### config.mk
export PLATFORM = ihp-sg13g2
export DESIGN_NAME = pwm_multi_channel
export DESIGN_NICKNAME = d
export VERILOG_FILES = /design/src/rtl/pwm_multi_channel.sv
export SDC_FILE = /design/constraint.sdc
export NUM_CORES = 1
export LEC_CHECK = 0
export ABC_CLOCK_PERIOD_IN_PS = 4400
export BUFFER_PORTS_ARGS = -buffer_cell sg13g2_buf_2
export CORE_ASPECT_RATIO = 1.1
export CORE_MARGIN = 30
export CORE_UTILIZATION = 43
export CTS_CLUSTER_SIZE = 6
export DETAILED_ROUTE_END_ITERATION = 16
export SETUP_SLACK_MARGIN = 0.5
export SLEW_MARGIN = 20
export SYNTH_ARGS = -nofsm -noshare
export SYNTH_HDL_FRONTEND = slang
export SYNTH_SLANG_ARGS = --single-unit
### constraint.sdc
create_clock -name CLK -period 4.4 [get_ports CLK]
set_input_delay 0.66 -clock CLK [delete_from_list [all_inputs] [get_ports CLK]]
set_output_delay 0.66 -clock CLK [all_outputs]
set_load 0.02 [all_outputs]
### src/rtl/pwm_multi_channel.sv
// Multi-channel PWM generator: shared edge/center-aligned timebase, shadowed PERIOD/CCR/mode.
// Optional dead-time insertion with complementary outputs when PWM_DT_EN is defined.
module pwm_multi_channel #(
    parameter int unsigned WIDTH    = 16,
    parameter int unsigned NCH      = 4
`ifdef PWM_DT_EN
    ,
    parameter int unsigned DT_WIDTH = 8
`endif
) (
    input  logic                 CLK,
    input  logic                 RST,
    input  logic                 ENABLE,
    input  logic                 LOAD,
    input  logic                 FORCE_UPD,
    input  logic                 CENTER,
    input  logic [WIDTH-1:0]     PERIOD_IN,
    input  logic [NCH*WIDTH-1:0] CCR_IN,
`ifdef PWM_DT_EN
    input  logic [DT_WIDTH-1:0]  DEADTIME,
    output logic [NCH-1:0]       PWM_OUT_N,
`endif
    output logic [WIDTH-1:0]     CNT,
    output logic                 DIR,
    output logic                 UPDATE,
    output logic [NCH-1:0]       PWM_OUT
);

    logic [WIDTH-1:0]            pre_period;
    logic [WIDTH-1:0]            act_period;
    logic [NCH-1:0][WIDTH-1:0]   pre_ccr;
    logic [NCH-1:0][WIDTH-1:0]   act_ccr;
    logic                        pre_center;
    logic                        act_center;

    logic [WIDTH-1:0]            cnt_nxt;
    logic                        dir_nxt;
    logic                        evt_c;
    logic [NCH-1:0]              ref_c;

    // Timebase next state; evt_c marks the edge where active regs reload
    always_comb begin
        cnt_nxt = '0;
        dir_nxt = 1'b0;
        evt_c   = 1'b0;
        if (FORCE_UPD || act_period == '0) begin
            evt_c = 1'b1;
        end else if (!act_center) begin
            if (CNT >= act_period) evt_c = 1'b1;
            else                   cnt_nxt = CNT + WIDTH'(1);
        end else if (!DIR) begin
            if (CNT < act_period) begin
                cnt_nxt = CNT + WIDTH'(1);
            end else if (act_period == WIDTH'(1)) begin
                evt_c = 1'b1;
            end else begin
                cnt_nxt = act_period - WIDTH'(1);
                dir_nxt = 1'b1;
            end
        end else begin
            if (CNT <= WIDTH'(1)) begin
                evt_c = 1'b1;
            end else begin
                cnt_nxt = CNT - WIDTH'(1);
                dir_nxt = 1'b1;
            end
        end
    end

    // Per-channel compare reference
    always_comb begin
        ref_c = '0;
        for (int i = 0; i < NCH; i++) begin
            if (!ENABLE || act_ccr[i] == '0) ref_c[i] = 1'b0;
            else if (act_ccr[i] > act_period) ref_c[i] = 1'b1;
            else                               ref_c[i] = (CNT < act_ccr[i]);
        end
    end

    always_ff @(posedge CLK) begin
        if (RST) begin
            pre_period <= '0;
            pre_ccr    <= '0;
            pre_center <= 1'b0;
            act_period <= '0;
            act_ccr    <= '0;
            act_center <= 1'b0;
            CNT        <= '0;
            DIR        <= 1'b0;
            UPDATE     <= 1'b0;
        end else begin
            if (LOAD) begin
                pre_period <= PERIOD_IN;
                pre_ccr    <= CCR_IN;
                pre_center <= CENTER;
            end
            // Active regs see the preload as it stood before this edge
            if (!ENABLE || evt_c) begin
                act_period <= pre_period;
                act_ccr    <= pre_ccr;
                act_center <= pre_center;
            end
            if (!ENABLE) begin
                CNT    <= '0;
                DIR    <= 1'b0;
                UPDATE <= 1'b0;
            end else begin
                CNT    <= cnt_nxt;
                DIR    <= dir_nxt;
                UPDATE <= evt_c;
            end
        end
    end

`ifdef PWM_DT_EN
    localparam int unsigned RUN_W = DT_WIDTH + 1;

    logic [NCH-1:0]             ref_q;
    logic [NCH-1:0][RUN_W-1:0]  run_q;
    logic [NCH-1:0][RUN_W-1:0]  run_c;

    // Saturating count of consecutive cycles ref has held its current level
    always_comb begin
        run_c = '0;
        for (int i = 0; i < NCH; i++) begin
            run_c[i] = RUN_W'(1);
            if (ref_c[i] == ref_q[i])
                run_c[i] = (&run_q[i]) ? run_q[i] : run_q[i] + RUN_W'(1);
        end
    end

    always_ff @(posedge CLK) begin
        if (RST || !ENABLE) begin
            ref_q     <= '0;
            run_q     <= '0;
            PWM_OUT   <= '0;
            PWM_OUT_N <= '0;
        end else begin
            ref_q <= ref_c;
            run_q <= run_c;
            for (int i = 0; i < NCH; i++) begin
                PWM_OUT[i]   <= ref_c[i]  && (run_c[i] > RUN_W'(DEADTIME));
                PWM_OUT_N[i] <= !ref_c[i] && (run_c[i] > RUN_W'(DEADTIME));
            end
        end
    end
`else
    always_ff @(posedge CLK) begin
        if (RST) PWM_OUT <= '0;
        else     PWM_OUT <= ref_c;
    end
`endif

endmodule

==> flow_summary.json, run 1 <==
{
  "finalClockSkew_ns": 0.0137,
  "ctsHoldBuffers": 0,
  "nets": 2108,
  "slew_violations": 0,
  "power_density_nw_per_um2": 177,
  "tightest_slew_ns": 0.471,
  "final_hold_viol_count": 0,
  "gp_congestion": 0.576,
  "fmaxAchievable_ghz": 0.370,
  "end_kind": "register",
  "outcome": "finished, violations left",
  "start_util_pct": 43.7,
  "wl_metal4_um": 3790,
  "regArea_um2": 9010,
  "antenna_found_initial": 0,
  "multi_input_area_um2": 11100,
  "final_cell_mix": "o21ai_1 (231), dfrbpq_1 (184), tiehi (184)",
  "drt_iter0_markers": 913,
  "postRouteAntennaNets": 0,
  "cts.clk_slew.worst_paths_ns": 0.03,
  "cts_inserted_buffers": 49,
  "coreArea_um2": 52200,
  "metal3_length_um": 25400,
  "hp-class": "register to register",
  "drv_fanout": 1,
  "core.rowCount": 63,
  "wl_per_cell_um": 27.3,
  "fin_tns_setup_ns": 0,
  "synthToLayoutAreaGrowth_pct": 14.0,
  "placement.io_buffers": 107,
  "leakagePower_nw": 1740,
  "peakVddDrop_v": 0.00415,
  "path_class": "register to register",
  "clock_sinks": 184,
  "period_share_pct": 61.4,
  "die_area_um2": 84400,
  "finalNonFillerCells": 2028,
  "cts.repair.resized": 0,
  "grt_pass1_vias": 12200,
  "yosysWarnings": 1,
  "syn_area_um2": 22800,
  "min_period_ns": 2.70,
  "critPathArrivalTime_ns": 2.95,
  "h-tree-depth": 5,
  "cts_tree": "done",
  "grt_pass1_wl_um": 83800,
  "synth-seq-area-share_pct": 39.5,
  "syn_avg_cell_area_um2": 13.6,
  "cts_root_buf": "buf_8",
  "placed_cells": 1971,
  "grt_usage_pct": 8.64,
  "start_kind": "register",
  "cts_setup_buffers": 0,
  "worst-path-max-fanout": 8,
  "required_ns": 4.65,
  "die_h_um": 302,
  "antenna_cells": 0,
  "clk-insertion-delay-late_ns": 0.38,
  "drc": 0,
  "vias": 12300,
  "postLayoutCellArea_um2": 26000,
  "final_common_cell": "o21ai_1",
  "overflow": 0,
  "drt-metal2-wl_um": 26100,
  "synth_cell_type_count": 37,
  "placed_cell_area_um2": 24500,
  "p_total_mw": 4.61,
  "rsz0062_at_grt": "false",
  "violations": "fanout limit",
  "netlist_instances": 1678,
  "synth_seq_cells": 184,
  "fillers": 3193,
  "wl_um": 55300,
  "setup-violations-final": 0,
  "ios": 108,
  "cap_violations": 0,
  "cts_buffer_depth": 3,
  "grt_max_degree": 17,
  "die_w_um": 280,
  "viasPerCell": 6.06,
  "drive_gt1_share_pct": 8.23,
  "n_tap_cell": 0,
  "relSlewSlack_pct": 81.2,
  "drt_first_pass_iters": 5,
  "dp_hpwl_um": 44000
}
## path summary, 6_finish.rpt
check,cells after the start,from,endpoint,slack [ns]
setup / recovery,11,CNT[15],act_ccr[49],1.70
hold / removal,2,pre_ccr[14],pre_ccr[14],0.30
setup reg to reg,11,CNT[15],act_ccr[49],1.70
hold reg to reg,2,pre_ccr[14],pre_ccr[14],0.30
## power breakdown
part | switching (mW) | total (mW) | internal, mW
combinational | 0.345 | 0.562 | 0.217
clock | 0.539 | 1.63 | 1.08
sequential | 0.0540 | 2.42 | 2.37
## layout make-up
| type | count | share of cell area (%) |
|---|---|---|
| clock buffers | 49 | 5.78 |
| clock inverters | 8 | 0.167 |
| inverters | 176 | 3.69 |
| multi-input cells | 1170 | 42.7 |
| flip-flops and latches | 184 | 34.6 |
| tie cells | 184 | 5.13 |
| repair buffers | 257 | 7.91 |
## sequential cells by signal, indices dropped and copies added (netlist names)
signal and flops:
DIR 1, pre_period 16, act_period 16, act_ccr 64, CNT 16, pre_ccr 64, pre_center 1, act_center 1
PWM_OUT 4, UPDATE 1
## layer usage
metal	share of wire, %	vias to the layer above	global-route usage, %
Metal1	-	6295	-
Metal2	47	5509	20.2
Metal3	46	459	14.2
Metal4	6.8	20	0.721
Metal5	0.13	-	0
## cells by family (layout without fill, tap and decap cells)
family          count (synthesis)  after routing  share of synthesized area, %
xor+xnor                       67             67                          4.26
compound gates                417            417                          17.6
simple gates                  685            685                          26.8
flops                         184            184                          39.5
other cells                     1            184                        0.0318
buf+inv                       323            490                          11.8
mux                             1              1                        0.0795
## critical path: stages (launching register included)
cell	delay (ns)
dfrbpq_1	0.26
buf_1	0.27
nand2_1	0.16
a221oi_1	0.31
nand3b_1	0.22
a21oi_1	0.42
buf_1	0.23
buf_1	0.16
buf_1	0.17
buf_1	0.20
o21ai_1	0.11
o21ai_1	0.05
## synthesized netlist by cell type
cell	n	share of area, %
nor2_2	3	0.14
o21ai_1	231	9.2
and3_1	4	0.22
nand3b_1	6	0.33
buf_4	15	0.95
nor4_1	34	1.6
nand2b_1	159	6.3
or4_1	2	0.13
buf_16	9	1.8
inv_2	1	0.032
nand2_1	149	4.7
nor2_1	55	1.7
a22oi_1	28	1.3
a21oi_1	122	4.8
mux2_1	1	0.079
a221oi_1	26	1.7
buf_1	92	2.9
nor3_1	102	4.1
nand2_2	1	0.048
nand3_1	67	2.7
or3_1	3	0.17
buf_2	20	0.79
tiehi	1	0.032
xnor2_1	53	3.4
buf_8	11	1.1
and4_1	13	0.83
and3_2	3	0.17
xor2_1	14	0.89
and2_1	7	0.28
nand4_1	22	1.0
nor4_2	2	0.19
inv_1	175	4.2
dfrbpq_1	184	39
a21o_1	9	0.50
or2_1	8	0.32
a21oi_2	1	0.064
nor2b_1	45	1.8
## through the flow
stage	hold WS, ns	setup WS [ns]	util [%]
6_report	0.302	1.70	49.8
5_1_grt	0.317	1.48	49.8
3_3_place_gp	0.293	1.79	46.9
4_1_cts	0.304	1.70	49.8
2_1_floorplan	0.283	2.84	-
3_5_place_dp	0.296	1.72	46.9
No activity file was read; power rests on OpenSTA's default activity.
==> run 2, diff against run 1 <==
--- a/config.mk
+++ b/config.mk
@@ -5,7 +5,7 @@
 export SDC_FILE = /design/constraint.sdc
 export NUM_CORES = 1
 export LEC_CHECK = 0
-export ABC_CLOCK_PERIOD_IN_PS = 4400
+export ABC_CLOCK_PERIOD_IN_PS = 2700
 export BUFFER_PORTS_ARGS = -buffer_cell sg13g2_buf_2
 export CORE_ASPECT_RATIO = 1.1
 export CORE_MARGIN = 30
==> constraint.sdc (replaced) <==
create_clock -name CLK -period 2.7 [get_ports CLK]
set_input_delay 0.405 -clock CLK [delete_from_list [all_inputs] [get_ports CLK]]
set_output_delay 0.405 -clock CLK [all_outputs]
set_load 0.02 [all_outputs]
==> run 2 against run 1 <==
Compared with the run above: clock-buffer cell count unchanged; clock skew decreased by 0.0012 ns; via count increased by 2.0%; total power increased by 64%; highest routed layer unchanged; largest power group unchanged; combinational power increased by 72%; first-iteration DRC count increased by 3.1%; register-to-register slack got worse by 1.1 ns; maximum frequency increased by 30%; sequential share of layout area decreased by 0.40 points; cell area increased by 1.2%; die area unchanged; critical path type unchanged; the run still ends with fanout limit unresolved; critical endpoint is now act_ccr[38].
==> flow_summary.json, run 2 (synthesis gave the netlist of run 1 again) <==
{
  "drt_first_pass_iters": 5,
  "dp_hpwl_um": 44600,
  "outcome": "finished, violations left",
  "min_period_ns": 2.08,
  "postRouteAntennaNets": 0,
  "nets": 2137,
  "coreArea_um2": 52200,
  "gp_congestion": 0.540,
  "critPathBufInv": 4,
  "grt_pass1_vias": 12400,
  "die_w_um": 280,
  "top_regs": "act_ccr x64, pre_ccr x64",
  "path_cells": "buf_1 -> xnor2_1 -> nand4_1 -> or4_1 -> and2_1 -> a21oi_2 -> buf_8 -> buf_1 -> buf_1 -> o21ai_1",
  "h-tree-depth": 5,
  "rsz0062_at_grt": "false",
  "n_tap_cell": 0,
  "cts_inserted_buffers": 49,
  "grt_usage_pct": 8.72,
  "ios": 108,
  "start_util_pct": 43.7,
  "power_density_nw_per_um2": 287,
  "tightest_slew_ns": 0.378,
  "final_cell_mix": "o21ai_1 (231), dfrbpq_1 (184), tiehi (184)",
  "relSlewSlack_pct": 84.9,
  "drt_iter0_markers": 941,
  "worst-path-max-fanout": 8,
  "fmaxAchievable_ghz": 0.481,
  "whs_ns": 0.200,
  "antenna_cells": 0,
  "cap_violations": 0,
  "core.rowCount": 63,
  "wl_um": 56400,
  "final_hold_viol_count": 0,
  "crit_path_top_delay_cell": "or4_1",
  "vias": 12500,
  "synthToLayoutAreaGrowth_pct": 15.3,
  "fillers": 3212,
  "final_common_cell": "o21ai_1",
  "die_h_um": 302,
  "cts_root_buf": "buf_8",
  "multi_input_area_um2": 11100,
  "placement.io_buffers": 107,
  "fin_tns_setup_ns": 0,
  "violations": "fanout limit",
  "hp-class": "primary input to register",
  "setup-violations-final": 0,
  "required_ns": 2.96,
  "grt_max_degree": 17,
  "clock_sinks": 184,
  "regArea_um2": 9010,
  "cts.clk_slew.worst_paths_ns": 0.03,
  "drc": 0,
  "cts_buffer_depth": 3,
  "postLayoutCellArea_um2": 26300,
  "slew_violations": 0,
  "critPathArrivalTime_ns": 2.34,
  "viasPerCell": 6.09,
  "ctsHoldBuffers": 0,
  "period_share_pct": 77.0,
  "cp_common_cell": "buf_1",
  "cts_tree": "done",
  "placed_cells": 1994,
  "wl_per_cell_um": 27.4,
  "overflow": 0,
  "max_stage_delay_ns": 0.30,
  "placed_cell_area_um2": 24700,
  "critPathTopFamily": "buffers and inverters",
  "peakVddDrop_v": 0.00534,
  "clk-insertion-delay-late_ns": 0.38,
  "drive_gt1_share_pct": 9.04,
  "finalNonFillerCells": 2057,
  "die_area_um2": 84400,
  "antenna_found_initial": 0,
  "grt_pass1_wl_um": 84500,
  "path_class": "register to register",
  "drv_fanout": 1,
  "end_kind": "register",
  "start_kind": "register",
  "leakagePower_nw": 1710,
  "finalClockSkew_ns": 0.0125
}
[run 2: final cells by class]
class                           instances  area share [%]
Inverter                              176            3.64
Clock inverter                          8           0.165
Tie cell                              184            5.07
Clock buffer                           49            5.71
Sequential cell                       184            34.2
Multi-Input combinational cell       1170            42.2
Timing Repair Buffer                  286            8.95
[run 2: path summary, 6_finish.rpt]
| path | start | end | slack (ns) | cells after the start |
|---|---|---|---|---|
| max | act_period[8] | act_ccr[38] | 0.62 | 10 |
| min | CCR_IN[22] | pre_ccr[22] | 0.20 | 3 |
| max reg2reg | act_period[8] | act_ccr[38] | 0.62 | 10 |
| min reg2reg | pre_ccr[32] | pre_ccr[32] | 0.30 | 2 |
[run 2: layer usage]
layer	vias up	share of wire [%]	wire, µm	GRT usage (%)
Metal4	20	7.5	4220	0.645
Metal5	-	0.38	213	0.0287
Metal3	516	45	25600	14.5
Metal2	5630	47	26400	20.4
Metal1	6357	-	-	-
[run 2: tightest hold or removal path, delay by kind of cell]
kind | cells | cell delay (ns)
AO/OA/AOI/OAI | 1 | 0.05
buffers and inverters | 1 | 0.06
AND/OR/NAND/NOR | 1 | 0.03
[run 2: what timing repair did]
item / 4_1_cts / 5_1_grt
setup buffers: 2 / 4
hold endpoints to repair: 0 / 0
pin swaps: 1 / 1
setup endpoints to repair: 77 / 77
gates resized for setup: 2 / 1
[run 2: power breakdown]
group / internal (mW) / total (mW) / switching [mW]
registers: 3.86 / 3.94 / 0.0879
clock network: 1.77 / 2.66 / 0.889
logic: 0.385 / 0.965 / 0.580
total: 6.01 / 7.57 / 1.56
[run 2: through the flow]
stage	util (%)	power [mW]	setup slack [ns]
5_1_grt	50.4	7.83	0.504
3_3_place_gp	47.3	4.88	0.411
2_1_floorplan	-	4.68	1.16
4_1_cts	50.3	7.57	0.510
3_5_place_dp	47.3	4.90	0.312
6_report	50.4	7.57	0.620
